[src/rtl/nn_pkg.sv]
// Shared types and layer constants for the MNIST inference datapath.
package nn_pkg;

    typedef enum logic [2:0] {
        IDLE,
        CLEAR,
        ACCUM,
        BIAS,
        DRAIN,
        VALID,
        WAIT,
        DONE
    } seq_state_t;

    localparam int N_IN_HIDDEN = 784;
    localparam int N_HIDDEN    = 10;
    localparam int DW          = 16;

endpackage

[src/rtl/hidden_layer_sequencer.sv]
// Neuron-by-neuron sequencer for the hidden layer: clear, stream weights,
// add bias, fire the ReLU and store each result.
module hidden_layer_sequencer #(
    parameter int N_IN  = nn_pkg::N_IN_HIDDEN,
    parameter int N_OUT = nn_pkg::N_HIDDEN,
    parameter int DW    = nn_pkg::DW,
    localparam int AW   = (N_IN * N_OUT > 1) ? $clog2(N_IN * N_OUT) : 1,
    localparam int NW   = (N_OUT > 1) ? $clog2(N_OUT) : 1
) (
    input  logic          clk,
    input  logic          reset,
    input  logic          start,
    input  logic          abort,
    input  logic          rom_ready,
    output logic          busy,
    output logic          done,
    output logic          rom_rd,
    output logic [AW-1:0] rom_addr,
    output logic          bias_rd,
    output logic [NW-1:0] neuron_idx,
    output logic          mac_clear,
    output logic          mac_en,
    output logic          mac_bias_en,
    output logic          mac_valid,
    input  logic          relu_valid,
    input  logic [DW-1:0] relu_out,
    output logic          result_wr,
    output logic [NW-1:0] result_idx,
    output logic [DW-1:0] result_data
);
    import nn_pkg::*;

    localparam int IW = (N_IN > 1) ? $clog2(N_IN) : 1;
    localparam logic [IW-1:0] LAST_IN  = IW'(N_IN - 1);
    localparam logic [NW-1:0] LAST_OUT = NW'(N_OUT - 1);

    seq_state_t    state;
    logic [IW-1:0] in_idx;

    always_ff @(posedge clk or negedge reset) begin
        if (!reset) begin
            state       <= IDLE;
            neuron_idx  <= '0;
            in_idx      <= '0;
            mac_en      <= 1'b0;
            mac_bias_en <= 1'b0;
        end else begin
            // ROM data lands one cycle after the read strobe
            mac_en      <= rom_rd;
            mac_bias_en <= bias_rd;
            if (abort) begin
                state      <= IDLE;
                neuron_idx <= '0;
                in_idx     <= '0;
            end else begin
                case (state)
                    IDLE: if (start) begin
                        state      <= CLEAR;
                        neuron_idx <= '0;
                    end
                    CLEAR: begin
                        in_idx <= '0;
                        state  <= ACCUM;
                    end
                    ACCUM: if (rom_ready) begin
                        if (in_idx == LAST_IN) state <= BIAS;
                        else                   in_idx <= in_idx + IW'(1);
                    end
                    BIAS:  state <= DRAIN;
                    DRAIN: state <= VALID;
                    VALID: state <= WAIT;
                    WAIT: if (relu_valid) begin
                        if (neuron_idx == LAST_OUT) begin
                            state <= DONE;
                        end else begin
                            neuron_idx <= neuron_idx + NW'(1);
                            state      <= CLEAR;
                        end
                    end
                    DONE: begin
                        state      <= IDLE;
                        neuron_idx <= '0;
                        in_idx     <= '0;
                    end
                    default: state <= IDLE;
                endcase
            end
        end
    end

    // Strobes decode straight from the state register; rom_rd also gates on ready
    assign busy        = (state != IDLE);
    assign done        = (state == DONE);
    assign mac_clear   = (state == CLEAR);
    assign rom_rd      = (state == ACCUM) && rom_ready;
    assign bias_rd     = (state == BIAS);
    assign mac_valid   = (state == VALID);
    assign result_wr   = (state == WAIT) && relu_valid;
    assign result_idx  = neuron_idx;
    assign result_data = relu_out;
    assign rom_addr    = AW'(neuron_idx) * AW'(N_IN) + AW'(in_idx);

endmodule

[config.mk]
export PLATFORM = asap7
export DESIGN_NAME = hidden_layer_sequencer
export DESIGN_NICKNAME = d
export VERILOG_FILES = /design/src/rtl/nn_pkg.sv /design/src/rtl/hidden_layer_sequencer.sv
export SDC_FILE = /design/constraint.sdc
export NUM_CORES = 1
export LEC_CHECK = 0
export ABC_AREA = 1
export BUFFER_PORTS_ARGS = -buffer_cell BUFx2_ASAP7_75t_R
export CAP_MARGIN = 15
export CORE_MARGIN = 1.5
export CORE_UTILIZATION = 48
export CORNER = BC
export DETAILED_ROUTE_END_ITERATION = 6
export GPL_TIMING_DRIVEN = 0
export PLACE_DENSITY_LB_ADDON = 0.15
export SYNTH_ARGS = -nofsm -noshare
export SYNTH_HDL_FRONTEND = slang
export SYNTH_SLANG_ARGS = --single-unit
[constraint.sdc]
# times in ps, capacitances in fF
create_clock -name clk -period 230 [get_ports clk]
set_input_delay 0 -clock clk [delete_from_list [all_inputs] [get_ports clk]]
set_output_delay 0 -clock clk [all_outputs]
set_load 0.5 [all_outputs]
[asap7_excerpts/config.mk]
# Some lines of asap7/config.mk
# A value set with ?= is a default, which the design's own settings replace.
export DONT_USE_CELLS          = *x1p*_ASAP7* *xp*_ASAP7*
export DONT_USE_CELLS          += SDF* ICG*
export IO_PLACER_H             ?= M4
export IO_PLACER_V             ?= M5
export MIN_ROUTING_LAYER       ?= M2
export MIN_CLK_ROUTING_LAYER   ?= M4
export MAX_ROUTING_LAYER       ?= M7
[asap7_excerpts/tech.lef]
# Some lines of asap7/lef/asap7_tech_1x_201209.lef
LAYER M1
  TYPE ROUTING ;
  DIRECTION VERTICAL ;
  PITCH 0.036 ;
  WIDTH 0.018 ;
END M1
LAYER M2
  TYPE ROUTING ;
  DIRECTION HORIZONTAL ;
  WIDTH 0.018 ;
  PITCH 0.045 0.036 ;
END M2
LAYER M3
  TYPE ROUTING ;
  DIRECTION VERTICAL ;
  PITCH 0.036 ;
  WIDTH 0.018 ;
END M3
LAYER M4
  TYPE ROUTING ;
  DIRECTION HORIZONTAL ;
  PITCH 0.048 ;
  WIDTH 0.024 ;
END M4
LAYER M5
  TYPE ROUTING ;
  DIRECTION VERTICAL ;
  PITCH 0.048 ;
  WIDTH 0.024 ;
END M5
LAYER M6
  TYPE ROUTING ;
  DIRECTION HORIZONTAL ;
  PITCH 0.064 ;
  WIDTH 0.032 ;
END M6
LAYER M7
  TYPE ROUTING ;
  DIRECTION VERTICAL ;
  PITCH 0.064 ;
  WIDTH 0.032 ;
  TYPE ROUTING ;
  DIRECTION VERTICAL ;
END M7
# Some lines of asap7/lef/asap7sc7p5t_28_R_1x_220121a.lef
SITE asap7sc7p5t
  CLASS CORE ;
  SIZE 0.054 BY 0.270 ;
END asap7sc7p5t
[asap7_excerpts/setRC.tcl]
# Some lines of asap7/setRC.tcl
# kohm/um and fF/um, for estimates until the routed wires are extracted.
set_layer_rc -layer M2 -resistance 4.62311E-02 -capacitance 1.84542E-01
set_layer_rc -layer M3 -resistance 3.63251E-02 -capacitance 1.53955E-01
set_layer_rc -layer M4 -resistance 2.03083E-02 -capacitance 1.89434E-01
set_layer_rc -layer M5 -resistance 1.93005E-02 -capacitance 1.71593E-01
set_layer_rc -layer M6 -resistance 1.18619E-02 -capacitance 1.76146E-01
set_layer_rc -layer M7 -resistance 1.25311E-02 -capacitance 1.47030E-01
set_wire_rc -signal -resistance 3.23151E-02 -capacitance 1.73323E-01
set_wire_rc -clock -resistance 5.13971E-02 -capacitance 1.44549E-01
[asap7_excerpts/cells.lib]
/* An excerpt, not the whole library; the values are those that the flow read. Cells: for some kinds
   of gate, the type with the most total area after synthesis (run 1). It also covers part of the
   worst setup path after layout (run 1). Some of that path's arcs have their delay table, in full.
   All files have the units and conditions of the first. Everything else is left out. */
/* asap7/lib/NLDM/asap7sc7p5t_AO_RVT_FF_nldm_211120.lib.gz */
library (asap7sc7p5t_AO_RVT_FF_nldm_211120) {
  delay_model : table_lookup;
  capacitive_load_unit (1,ff);
  leakage_power_unit : "1pW";
  time_unit : "1ps";
  voltage_unit : "1V";
  nom_temperature : 0;
  nom_voltage : 0.77;
  operating_conditions (PVT_0P77V_0C) {
    process : 1;
    temperature : 0;
    voltage : 0.77;
  }
  lu_table_template (delay_template_7x7_x1) {
    variable_1 : input_net_transition;
    variable_2 : total_output_net_capacitance;
  }
  cell (AO21x1_ASAP7_75t_R) {
    area : 0.08748;
    pin (Y) {
      direction : output;
      function : "(A1 * A2) + (B)";
      timing () {
        related_pin : "A2";
        timing_sense : positive_unate;
        timing_type : combinational;
        cell_rise (delay_template_7x7_x1) {
          index_1 ("5, 10, 20, 40, 80, 160, 320");
          index_2 ("0.72, 1.44, 2.88, 5.76, 11.52, 23.04, 46.08");
          values ( \
            "12.3905, 14.6609, 18.7278, 26.4243, 41.5564, 71.7318, 132", \
            "13.773, 16.0403, 20.1113, 27.8128, 42.9539, 73.1253, 133.401", \
            "15.9433, 18.2661, 22.3658, 30.0145, 45.1426, 75.31, 135.583", \
            "18.6427, 20.9522, 25.113, 32.9493, 48.1292, 78.3025, 138.572", \
            "22.2918, 24.644, 28.7704, 36.5386, 51.8416, 82.3442, 142.557", \
            "26.7957, 29.3292, 33.5759, 41.3537, 56.4963, 86.8103, 147.537", \
            "31.6977, 34.6586, 39.2014, 47.1008, 62.3716, 92.7601, 153.257" \
          );
        }
      }
    }
    pin (A1) {
      direction : input;
      capacitance : 0.620008;
      rise_capacitance : 0.620008;
      fall_capacitance : 0.611597;
    }
    pin (A2) {
      direction : input;
      capacitance : 0.634173;
      rise_capacitance : 0.634173;
      fall_capacitance : 0.634001;
    }
    pin (B) {
      direction : input;
      capacitance : 0.634463;
      rise_capacitance : 0.626818;
      fall_capacitance : 0.634463;
    }
  }
}
/* asap7/lib/NLDM/asap7sc7p5t_INVBUF_RVT_FF_nldm_220122.lib.gz */
library (asap7sc7p5t_INVBUF_RVT_FF_nldm_211120) {
  lu_table_template (delay_template_7x7_x1) {
    variable_1 : input_net_transition;
    variable_2 : total_output_net_capacitance;
  }
  cell (BUFx2_ASAP7_75t_R) {
    area : 0.0729;
    leakage_power () {
      value : 86.9786;
    }
    pin (Y) {
      direction : output;
      function : "A";
    }
    pin (A) {
      direction : input;
      capacitance : 0.577042;
      rise_capacitance : 0.577042;
      fall_capacitance : 0.576706;
    }
  }
  cell (INVx1_ASAP7_75t_R) {
    area : 0.04374;
    pin (Y) {
      direction : output;
      function : "!A";
      timing () {
        related_pin : "A";
        timing_sense : negative_unate;
        timing_type : combinational;
        cell_fall (delay_template_7x7_x1) {
          index_1 ("5, 10, 20, 40, 80, 160, 320");
          index_2 ("0.72, 1.44, 2.88, 5.76, 11.52, 23.04, 46.08");
          values ( \
            "4.69356, 6.37879, 9.72935, 16.3992, 29.7051, 56.2699, 109.458", \
            "5.91043, 7.93671, 11.3697, 17.9746, 31.2557, 57.8164, 110.967", \
            "7.4414, 10.1602, 14.3589, 21.2492, 34.4354, 61.0358, 114.182", \
            "9.35102, 13.0167, 18.6943, 27.2499, 40.9069, 67.4718, 120.526", \
            "11.6061, 16.525, 24.021, 35.6269, 53.035, 80.1167, 133.667", \
            "14.0438, 20.6049, 30.6629, 45.8437, 69.4384, 104.651, 159.314", \
            "15.9662, 24.7547, 38.2493, 58.9832, 90.5531, 137.12, 207.424" \
          );
        }
      }
    }
    pin (A) {
      direction : input;
      capacitance : 0.683716;
      rise_capacitance : 0.683678;
      fall_capacitance : 0.683716;
    }
  }
}
/* asap7/lib/NLDM/asap7sc7p5t_OA_RVT_FF_nldm_211120.lib.gz */
library (asap7sc7p5t_OA_RVT_FF_nldm_211120) {
  cell (OAI21x1_ASAP7_75t_R) {
    area : 0.11664;
    leakage_power () {
      value : 91.5746;
    }
    pin (Y) {
      direction : output;
      function : "(!A1 * !A2) + (!B)";
    }
    pin (A1) {
      direction : input;
      capacitance : 1.23921;
      rise_capacitance : 1.23921;
      fall_capacitance : 1.22492;
    }
    pin (A2) {
      direction : input;
      capacitance : 1.07892;
      rise_capacitance : 1.07761;
      fall_capacitance : 1.07892;
    }
    pin (B) {
      direction : input;
      capacitance : 1.37889;
      rise_capacitance : 1.37827;
      fall_capacitance : 1.37889;
    }
  }
}
/* asap7/lib/NLDM/asap7sc7p5t_SIMPLE_RVT_FF_nldm_211120.lib.gz */
library (asap7sc7p5t_SIMPLE_RVT_FF_nldm_250407) {
  lu_table_template (delay_template_7x7) {
    variable_1 : input_net_transition;
    variable_2 : total_output_net_capacitance;
  }
  cell (NAND2x1_ASAP7_75t_R) {
    area : 0.08748;
    cell_leakage_power : 73.0228;
    leakage_power () {
      value : 73.0228;
    }
    pin (Y) {
      direction : output;
      function : "(!A) + (!B)";
    }
    pin (A) {
      direction : input;
      capacitance : 1.07898;
      rise_capacitance : 1.07898;
      fall_capacitance : 1.04531;
    }
    pin (B) {
      direction : input;
      capacitance : 1.08055;
      rise_capacitance : 1.07894;
      fall_capacitance : 1.08055;
    }
  }
  cell (NOR2x1_ASAP7_75t_R) {
    area : 0.08748;
    cell_leakage_power : 45.8729;
    leakage_power () {
      value : 45.8729;
    }
    pin (Y) {
      direction : output;
      function : "(!A * !B)";
    }
    pin (A) {
      direction : input;
      capacitance : 1.08944;
      rise_capacitance : 1.05275;
      fall_capacitance : 1.08944;
    }
    pin (B) {
      direction : input;
      capacitance : 1.10419;
      rise_capacitance : 1.10419;
      fall_capacitance : 1.10223;
    }
  }
  cell (XOR2x2_ASAP7_75t_R) {
    area : 0.16038;
    pin (Y) {
      direction : output;
      function : "(A * !B) + (!A * B)";
      timing () {
        related_pin : "A";
        timing_sense : non_unate;
        timing_type : combinational;
        cell_rise (delay_template_7x7) {
          index_1 ("5, 10, 20, 40, 80, 160, 320");
          index_2 ("1.44, 2.88, 5.76, 11.52, 23.04, 46.08, 92.16");
          values ( \
            "23.4709, 26.0977, 30.5693, 38.6187, 54.0005, 84.4399, 145.205", \
            "24.9618, 27.5928, 32.0635, 40.1134, 55.4939, 85.9426, 146.701", \
            "27.5547, 30.1879, 34.6614, 42.7134, 58.1006, 88.5449, 149.304", \
            "31.3886, 34.001, 38.463, 46.5056, 61.9142, 92.3565, 153.093", \
            "37.0121, 39.6316, 44.0942, 52.1406, 67.5065, 97.9539, 158.701", \
            "45.4209, 48.0438, 52.5235, 60.5976, 75.9754, 106.402, 167.142", \
            "58.165, 60.816, 65.3113, 73.4073, 88.825, 119.302, 180.009" \
          );
        }
      }
    }
    pin (A) {
      direction : input;
      capacitance : 0.995826;
      rise_capacitance : 0.918719;
      fall_capacitance : 0.995826;
    }
    pin (B) {
      direction : input;
      capacitance : 1.08174;
      rise_capacitance : 1.08174;
      fall_capacitance : 1.0752;
    }
  }
}
/* asap7/lib/NLDM/asap7sc7p5t_SEQ_RVT_FF_nldm_220123.lib */
library (asap7sc7p5t_SEQ_RVT_FF_nldm_220123) {
  cell (DFFASRHQNx1_ASAP7_75t_R) {
    area : 0.37908;
    leakage_power () {
      value : 190.671;
    }
    pin (QN) {
      direction : output;
      function : "IQN";
    }
    pin (CLK) {
      direction : input;
      capacitance : 0.503152;
      rise_capacitance : 0.503152;
      fall_capacitance : 0.502958;
    }
    pin (D) {
      direction : input;
      capacitance : 0.623429;
      rise_capacitance : 0.623429;
      fall_capacitance : 0.620511;
    }
    pin (RESETN) {
      direction : input;
      capacitance : 0.802909;
      rise_capacitance : 0.802909;
      fall_capacitance : 0.800303;
    }
    pin (SETN) {
      direction : input;
      capacitance : 1.16446;
      rise_capacitance : 1.16211;
      fall_capacitance : 1.16446;
    }
    ff (IQN,IQNN) {
      clear : "!SETN";
      clocked_on : "CLK";
      next_state : "!D";
      preset : "!RESETN";
    }
  }
}
* The excerpt's cells in the synthesized netlist (run 1) *
instances and area
  library cell                   count  area (sq um)
  DFFASRHQNx1                    19     7.203
  OAI21x1                        25     2.916
  NOR2x1                         26     2.274
  NAND2x1                        21     1.837
  BUFx2                          25     1.822
  XOR2x2                         9      1.443
  INVx1                          26     1.137
  AO21x1                         11     0.962
  types not in the excerpt (23)  85     10.293
  total                          247    29.889

* Slew, load and delay along the final worst setup path (run 1) *
Extracted parasitics: loads include the wires, and delays are computed at the effective capacitance, not at the whole load.

launch
  kind = register to output
  launch clock arrival = 33.5 ps

arcs
  library cell  arc        edge in and out  input wire delay (ps)  input slew (ps)  fanout  load capacitance (fF)  arc delay (ps)
  DFFASRHQNx1   CLK -> QN  rise -> fall     0.0                    24.5             2       2.27                   49.3
  BUFx3         A -> Y     fall -> fall     0.1                    24.1             2       2.19                   18.6
  XOR2x2        B -> Y     fall -> rise     0.3                    7.8              2       2.41                   26.3
  XOR2x2        B -> Y     rise -> rise     0.4                    12.0             3       3.17                   29.0
  INVx1         A -> Y     rise -> fall     0.2                    14.4             1       1.17                   8.0
  NOR2x1        B -> Y     fall -> rise     0.1                    9.6              1       0.70                   7.2
  AO21x1        A2 -> Y    rise -> rise     0.1                    8.6              1       1.02                   14.3
  XOR2x2        A -> Y     rise -> rise     0.1                    9.7              1       0.60                   23.3
  BUFx2         A -> Y     rise -> rise     0.0                    6.7              1       0.65                   12.1

end of the path
  arrival time = 222.7 ps
  required time = 230.0 ps
  setup slack = 7.3 ps

==> results of run 1 <==
-- what timing repair did --
action	in CTS	in global routing
resized for setup	1	2
setup endpoints to repair	2	2
hold endpoints to repair	24	0
hold buffers	10	0
pin swaps	1	2
setup buffers	2	0
-- flip-flops by register name, summed over array words and instances (netlist names) --
signal       cells
mac_en           1
in_idx          10
neuron_idx       4
mac_bias_en      1
state            3
-- how the worst max path moves through the flow --
stage             startpoint       endpoint  slack [ps]  cells past startpoint
6_report       neuron_idx[0]   rom_addr[10]           7                      8
3_5_place_dp        state[0]      in_idx[1]          20                      6
3_3_place_gp        state[0]      in_idx[5]          22                      6
5_1_grt        neuron_idx[0]   rom_addr[10]         0.1                      8
4_1_cts        neuron_idx[2]   rom_addr[10]           7                      9
2_1_floorplan       state[2]  neuron_idx[0]          34                      8
-- cells in the mapped netlist --
cell type / instances / area share, %
AND2x2: 5 / 1.5
AND2x4: 1 / 0.49
AND3x1: 7 / 2.0
AND3x4: 1 / 0.68
AO21x1: 11 / 3.2
AOI21x1: 12 / 4.7
AOI22x1: 1 / 0.49
BUFx2: 25 / 6.1
BUFx3: 4 / 1.2
BUFx4f: 1 / 0.39
BUFx6f: 4 / 2.0
DFFASRHQNx1: 19 / 24
FAx1: 1 / 0.68
INVx1: 26 / 3.8
INVx2: 6 / 1.2
INVx3: 3 / 0.73
INVx5: 1 / 0.34
MAJx2: 2 / 0.88
NAND2x1: 21 / 6.1
NAND2x2: 10 / 4.9
NAND3x1: 4 / 2.1
NOR2x1: 26 / 7.6
NOR2x2: 5 / 2.4
NOR3x1: 4 / 2.1
OA21x2: 3 / 1.0
OAI21x1: 25 / 9.8
OR4x1: 2 / 0.68
TIEHIx1: 1 / 0.15
XNOR2x2: 6 / 3.2
XOR2x1: 1 / 0.59
XOR2x2: 9 / 4.8
-- area by class of cell --
cell class	count	area share (%)
clock buffer	4	0.7803
multi-input combinational	157	48.22
tap	56	4.370
tie	19	2.224
inverter	36	4.838
timing repair buffer	63	12.37
sequential	19	19.27
buffer	34	7.920
-- layer usage --
layer  track usage (%)  up-vias  wire length (um)
M1                   -      891                 -
M2               11.94     1114               213
M3               11.32       97               270
M4               2.560       33                54
M5               2.128        0                26
M6                   0        0                 0
M7                   0        -                 0
-- cells by family after synthesis --
| group | Yosys count | share of synthesized area, % |
|---|---|---|
| AOI/OAI and AO/OA | 52 | 19.17 |
| adders and majority gates | 3 | 1.561 |
| other | 1 | 0.1463 |
| buffers and inverters | 70 | 15.66 |
| and+or+nand+nor | 86 | 30.73 |
| DFF | 19 | 24.10 |
| xor gates and xnor gates | 16 | 8.634 |
-- metrics by stage --
| step | hold WS, ps | setup WS [ps] | util [%] | cell area, um2 | cells |
|---|---|---|---|---|---|
| 2_1_floorplan | -16.90 | 34.37 | - | 30.68 | 265 |
| 6_report | 3.933 | 7.264 | 63.13 | 37.37 | 388 |
| 5_1_grt | 3.805 | 0.1328 | 63.13 | 37.37 | 388 |
| 4_1_cts | 2.417 | 7.152 | 62.98 | 37.28 | 388 |
| 3_5_place_dp | 9.786 | 19.84 | 60.86 | 36.03 | 372 |
| 3_3_place_gp | 9.746 | 21.94 | 60.86 | 36.03 | 372 |
-- power breakdown --
group          switching [W]  leakage, nW   total, W  internal [W]
combinational       0.000163         20.5   0.000280      0.000116
sequential         0.0000129         1.93   0.000109     0.0000962
clock              0.0000391        0.174  0.0000624     0.0000233
total               0.000216         22.6   0.000451      0.000236
-- critical path, cell delays in order, from the launching register on --
cell	delay, ps
DFFASRHQNx1	49
BUFx3	19
XOR2x2	26
XOR2x2	29
INVx1	8
NOR2x1	7
AO21x1	14
XOR2x2	23
BUFx2	12
==> flow_summary_export.csv, run 1 <==
group,metric,value,unit
power_and_ir_drop,p_leak,22.57,nW
setup_path,rr_worst_depth,6,
min_path,hold_path_class,"in -> reg",
setup_path,reg2reg_from,"state[0]",
placed_design,gp_congestion,0.5249,
timing,setup_viol,0,
clock_tree,clockBufferDepth,2,
synthesis,yosysUniqueCellTypes,31,
timing,slew_violations,0,
setup_path,crit_fanout,3,
timing,tns,0,ps
clock_tree,htreeDepth,1,
die,die_w,10.89,um
min_path,whs_endpoint,"mac_en",
placed_design,hpwl,471.2,um
die,die_y,10.89,um
timing,period_needed,222.7,ps
placed_design,portBuffers,51,
global_route,grt_pass1_vias,2023,
route,routed_via_density,5.503,
route,drc_errors,0,
route,ant_nets,0,
run_status,outcome,"finished, final reports clean",
layout,ff_latch_area,7.203,um2
layout,area_growth,25.02,%
timing,relSlewSlack,76.15,%
global_route,grt_first_pass_wirelength,924,um
layout,drive_above_1_share,46.39,%
global_route,grt_max_degree,20,
setup_path,endpoint_kind,"primary output",
setup_path,r2r-end,"in_idx[1]",
layout,antenna_cells,0,
die,dieArea,118.6,um2
timing,grt_setup_unrepaired,"false",
setup_path,required,230,ps
setup_path,start_kind,"register",
timing,worst_pin_slew,76.31,ps
power_and_ir_drop,peakVddDrop,3.115,mV
power_and_ir_drop,power,0.0004514,W
layout,fillers,370,
timing,fmax,4490,MHz
route,wirelength,565,um
setup_path,cp.arrival,223,ps
min_path,holdPathStages,4,
timing,hold_viol,0,
power_and_ir_drop,power_density,12080,nW/um2
global_route,overflow,0,
synthesis,synthCells,247,
run,drv_cap,0,
synthesis,synth-seq-cells,19,
route,drtIter0Drc,21,
synthesis,synth_area,29.89,um2
synthesis,yosysWarnings,1,
clock_tree,numCtsBuffers,3,
timing,finClkSkew,2.297,ps
clock_tree,clock_sinks,19,
clock_tree,clkTransAtPathRegs,25,ps
layout,layout_common_cells,"BUFx2, INVx1, NOR2x1, OAI21x1, NAND2x1",
die,core_area,59.19,um2
min_path,hold_start,"rom_ready",
die,num_rows,28,
synthesis,yosysSeqAreaShare,24.10,%
layout,layout_commonest_cell,"BUFx2",
route,dr.pass1.iters,2,
route,num_vias,2135,
route,wl_per_cell,1.456,um
clock_tree,clkLatencyLatePin,34,ps
layout,layout.nets,356,
setup_path,r2r_slack,13,ps
synthesis,synth.avg_cell_area,0.1210,um2
die,start_util,50.49,%
global_route,grtUsageTotal,5.745,%
clock_tree,cts_tree,"built",
clock_tree,cts_root_buf,"BUFx2",
layout,multi_input_area,18.02,um2
die,ios,68,
setup_path,critPathKind,"reg -> out",
timing,fin_crit_sh,96.84,%
Power figures use the tool's default switching activity.
==> run 2: changes to the inputs <==
--- a/config.mk
+++ b/config.mk
@@ -6,12 +6,11 @@
 export NUM_CORES = 1
 export LEC_CHECK = 0
 export ABC_AREA = 1
-export BUFFER_PORTS_ARGS = -buffer_cell BUFx2_ASAP7_75t_R
-export CAP_MARGIN = 15
 export CORE_MARGIN = 1.5
 export CORE_UTILIZATION = 48
 export CORNER = BC
 export DETAILED_ROUTE_END_ITERATION = 6
+export DONT_BUFFER_PORTS = 1
 export GPL_TIMING_DRIVEN = 0
 export PLACE_DENSITY_LB_ADDON = 0.15
 export SYNTH_ARGS = -nofsm -noshare
==> flow_summary_export.csv, run 2 (synthesis results as in run 1) <==
group,metric,value,unit
run_status,outcome,"finished with violations",
run_status,violations,"negative hold slack",
die,ios,68,
power_and_ir_drop,p_leak,19.73,nW
global_route,grt_max_degree,20,
global_route,grt_first_pass_wirelength,902,um
setup_path,crit_fanout,7,
timing,period_needed,218.9,ps
route,drc_errors,0,
clock_tree,clkLatencyLatePin,36,ps
placed_design,portBuffers,0,
route,wirelength,551,um
timing,hold_viol,1,
route,ant_nets,0,
timing,grt_setup_unrepaired,"false",
layout,antenna_cells,0,
placed_design,gp_congestion,0.5314,
die,die_w,10.89,um
layout,layout_commonest_cell,"BUFx2",
die,core_area,59.19,um2
layout,layout_common_cells,"BUFx2, INVx1, NOR2x1",
setup_path,endpoint_kind,"primary output",
global_route,grt.busiest_layer,"M2",
timing,fmax,4568,MHz
timing,relSlewSlack,76.54,%
clock_tree,cts_resized,0,
route,num_vias,2030,
min_path,holdPathStages,5,
clock_tree,cts_root_buf,"BUFx2",
setup_path,rr_worst_depth,6,
timing,finClkSkew,3.685,ps
route,drtIter0Drc,14,
setup_path,required,230,ps
min_path,hold_start,"relu_valid",
layout,area_growth,13.56,%
global_route,m3_usage,10.59,%
timing,slew_violations,0,
global_route,overflow,0,
timing,worst_pin_slew,75.07,ps
layout,reg_top3,"in_idx (10), neuron_idx (4), state (3)",
global_route,grt_use_m4,2.793,%
die,dieArea,118.6,um2
power_and_ir_drop,peakVddDrop,3.489,mV
run,drv_cap,0,
route,dr.pass1.iters,2,
clock_tree,cts_tree,"built",
layout,largest_reg_flops,10,
die,start_util,50.49,%
route,routed_via_density,5.953,
global_route,use_m2,12.41,%
die,num_rows,28,
clock_tree,numCtsBuffers,3,
setup_path,critPathKind,"reg -> out",
placed_design,hpwl,464.4,um
setup_path,cp.arrival,219,ps
layout,top_register,"in_idx",
die,die_y,10.89,um
timing,holdWs,-0.07649,ps
clock_tree,htreeDepth,1,
power_and_ir_drop,power_density,13340,nW/um2
layout,drive_above_1_share,37.19,%
min_path,whs_endpoint,"state[2]",
global_route,grt_pass1_vias,1924,
layout,utilization,57.34,%
route,wl_per_cell,1.616,um
timing,tns,0,ps
clock_tree,clock_sinks,19,
clock_tree,clockBufferDepth,2,
min_path,hold_path_class,"in -> reg",
setup_path,start_kind,"register",
setup_path,reg2reg_from,"state[0]",
timing,setup_viol,0,
timing,fin_crit_sh,95.18,%
layout,layout.nets,309,
global_route,grtUsageTotal,5.744,%
clock_tree,clkTransAtPathRegs,27,ps
setup_path,r2r-end,"in_idx[5]",
setup_path,r2r_slack,12,ps
run 2: cell type report:
| type | instances | area, um2 |
|---|---|---|
| Multi-Input combinational cell | 157 | 17.96 |
| Sequential cell | 19 | 7.203 |
| Buffer | 34 | 2.872 |
| Timing Repair Buffer | 16 | 1.181 |
| Inverter | 36 | 1.808 |
| Tie cell | 19 | 0.8311 |
| Clock buffer | 4 | 0.4520 |
| Fill cell | 346 | 25.25 |
| Tap cell | 56 | 1.633 |
run 2: per-stage QoR:
step / worst slack (ps) / area, um2 / std cells / total power (W) / hold WS, ps
global route: 2.129 / 33.94 / 341 / 0.0004684 / 0.5821
global placement: 19.60 / 32.31 / 321 / 0.0003536 / -16.40
finish: 11.08 / 33.94 / 341 / 0.0004526 / -0.07649
CTS: 5.544 / 33.78 / 339 / 0.0004542 / 0.07478
detailed placement: 19.49 / 32.31 / 321 / 0.0003538 / -16.42
floorplan: 34.37 / 30.68 / 265 / 0.0003346 / -16.90
run 2: timing repair:
item                                    CTS  global route
endpoints found under the hold margin    36             1
setup buffers                             0             1
hold buffers                             14             1
endpoints found under the setup margin    0             1
run 2: per-layer routing:
metal  part of all wire, %  routed length [um]  up-vias
M6                       0                   0        0
M3                      45                 247      115
M5                     5.4                  30        0
M1                       -                   -      797
M4                      11                  58       34
M7                       0                   0        -
M2                      39                 214     1084
run 2: worst max-delay path: stages (launching register included):
cell         delay [ps]
DFFASRHQNx1          46
BUFx6f               19
XOR2x2               32
XOR2x2               27
NAND2x1              12
NOR2x1               12
NOR2x1               10
XNOR2x2              25
run 2: how the worst max path moves through the flow:
stage	from	cells past startpoint	end	slack (ps)
floorplan	state[2]	8	neuron_idx[0]	34
global placement	state[0]	6	in_idx[5]	20
detailed placement	state[0]	6	in_idx[5]	19
CTS	neuron_idx[0]	8	rom_addr[11]	6
global route	neuron_idx[1]	7	rom_addr[11]	2
finish	neuron_idx[1]	7	rom_addr[11]	11
run 2: power breakdown:
part	leakage, nW	switching (W)	internal [W]
clock	0.359	0.0000416	0.0000471
sequential	1.93	0.0000131	0.0000962
combinational	17.4	0.000158	0.0000969
total	19.7	0.000212	0.000240
==> run 3: changes to the inputs <==
--- a/config.mk
+++ b/config.mk
@@ -6,6 +6,8 @@
 export NUM_CORES = 1
 export LEC_CHECK = 0
 export ABC_AREA = 1
+export CELL_PAD_IN_SITES_DETAIL_PLACEMENT = 0
+export CELL_PAD_IN_SITES_GLOBAL_PLACEMENT = 1
 export CORE_MARGIN = 1.5
 export CORE_UTILIZATION = 48
 export CORNER = BC
==> flow_summary_export.csv, run 3 (synthesis results as in run 1) <==
group,metric,value,unit
clock_tree,clockBufferDepth,2,
setup_path,cp.arrival,222,ps
route,ant_nets,0,
die,start_util,50.49,%
clock_tree,clkTransAtPathRegs,28,ps
setup_path,cpMaxStageDelayCell,"DFFASRHQNx1",
route,drc_errors,0,
route,wl_per_cell,1.675,um
clock_tree,htreeDepth,1,
layout,layout_commonest_cell,"BUFx2",
setup_path,cp_num_cells,7,
route,drtIter0Drc,26,
route,wirelength,573,um
clock_tree,clock_sinks,19,
layout,area_growth,13.51,%
die,num_rows,28,
clock_tree,cts_tree,"built",
layout,reg_top3,"in_idx (10), neuron_idx (4), state (3)",
run,drv_cap,0,
power_and_ir_drop,p_leak,19.62,nW
clock_tree,numCtsBuffers,3,
power_and_ir_drop,p_clk_share,15.1,%
placed_design,dp.cells,321,
timing,fmax,4508,MHz
layout,drive_above_1_share,37.76,%
setup_path,crit_fanout,5,
route,num_vias,2000,
route,wl_m2,235,um
setup_path,critical-path-top-delay-family,"XOR/XNOR gates",
die,die_y,10.89,um
setup_path,r2r-end,"state[2]",
route,dr.pass1.iters,2,
clock_tree,clkLatencyLatePin,35,ps
layout,largest_reg_flops,10,
setup_path,start_kind,"register",
timing,worst_pin_slew,74.86,ps
power_and_ir_drop,intPower,0.0002169,W
setup_path,critPathKind,"reg -> out",
global_route,grtUsageTotal,6.030,%
setup_path,crit_path_max_incr_delay,52,ps
route,routed_via_density,5.848,
die,ios,68,
die,core_area,59.19,um2
die,die_w,10.89,um
setup_path,path_buf_inv,1,
timing,setup_viol,0,
clock_tree,cts_root_buf,"BUFx2",
timing,setup_slack,8.164,ps
setup_path,reg2reg_from,"state[2]",
power_and_ir_drop,netSwitchingFraction,50.12,%
route,dr.max_layer_used,"M5",
global_route,grt_pass1_vias,1964,
power_and_ir_drop,p_seq_share,25.2,%
setup_path,rr_worst_depth,10,
placed_design,pre_cts_ws,20.69,ps
placed_design,gp_congestion,0.5350,
power_and_ir_drop,peakVddDrop,3.108,mV
layout,layout_common_cells,"BUFx2, INVx1, NOR2x1, OAI21x1, NAND2x1",
timing,hold_viol,0,
route,m4_length,54,um
power_and_ir_drop,p_switching,0.0002180,W
die,dieArea,118.6,um2
timing,finClkSkew,3.495,ps
route,m3_length,264,um
timing,relSlewSlack,76.61,%
layout,antenna_cells,0,
setup_path,endpoint_kind,"primary output",
placed_design,hpwl,469.3,um
timing,holdWs,1.254,ps
layout,final_cells,342,
timing,period_needed,221.8,ps
placed_design,portBuffers,0,
run_status,outcome,"finished, final reports clean",
global_route,grt_first_pass_wirelength,941,um
setup_path,required,230,ps
layout,top_register,"in_idx",
min_path,hold_path_class,"in -> async",
global_route,overflow,0,
setup_path,critical_path.cell_chain,"BUFx3 > XOR2x2 > XOR2x2 > NAND2x1 > NOR2x1 > NOR2x1 > XNOR2x2",
power_and_ir_drop,p_comb_share,59.7,%
layout,layout.nets,310,
timing,slew_violations,0,
global_route,grt_max_degree,20,
setup_path,r2r_slack,10,ps
power_and_ir_drop,power_density,12820,nW/um2
timing,fin_crit_sh,96.45,%
run 3: cell types whose count changed in the layout (fill, tap and decap cells not counted), sizes merged:
cell  before  now
INV       36   37
run 3: worst max path at each step:
stage | start | endpoint | slack, ps
2_1_floorplan | state[2] | neuron_idx[0] | 34
3_3_place_gp | state[0] | in_idx[5] | 21
3_5_place_dp | state[0] | in_idx[5] | 21
4_1_cts | neuron_idx[0] | rom_addr[11] | 5
5_1_grt | neuron_idx[0] | rom_addr[11] | -0.4
6_report | neuron_idx[0] | rom_addr[11] | 8
run 3: repair_timing:
item	in CTS	in global routing
endpoints found under the setup margin	0	2
gates resized for setup	0	1
hold buffers	16	0
setup buffers	0	1
hold endpoints to repair	37	0
run 3: area by class of cell:
class / count / area, um2
fillers: 364 / 25.27
multi-input cells: 157 / 18.02
flip-flops and latches: 19 / 7.203
plain buffers: 34 / 2.872
inverters: 36 / 1.808
well taps: 56 / 1.633
repair buffers: 17 / 1.254
tie cells: 19 / 0.8311
clock buffers: 3 / 0.2187
clock inverters: 1 / 0.08748
run 3: routing by layer:
metal	up-vias	GRT usage, %
M3	106	11.70
M4	28	2.360
M7	-	0
M5	0	1.648
M2	1066	13.55
M6	0	0
M1	800	-
run 3: stage by stage:
step	total power (W)	util, %	instance area (um2)	TNS, ps
2_1_floorplan	0.0003346	-	30.68	0
3_3_place_gp	0.0003546	54.58	32.31	0
3_5_place_dp	0.0003551	54.58	32.31	0
4_1_cts	0.0004362	57.07	33.78	0
5_1_grt	0.0004540	57.32	33.93	-0.7023
6_report	0.0004349	57.32	33.93	0
run 3: power groups by stage:
stage / combinational [W] / clock (W) / sequential (W)
final: 0.000260 / 0.0000656 / 0.000110
after global routing: 0.000272 / 0.0000711 / 0.000111
after CTS: 0.000260 / 0.0000668 / 0.000109
after detailed placement: 0.000243 / 0 / 0.000112
after global placement: 0.000243 / 0 / 0.000112
after floorplan: 0.000224 / 0 / 0.000111
run 3: tightest hold or removal path: cells and delay by family:
kind	cells	cell delay (ps)
buffers and inverters	4	65
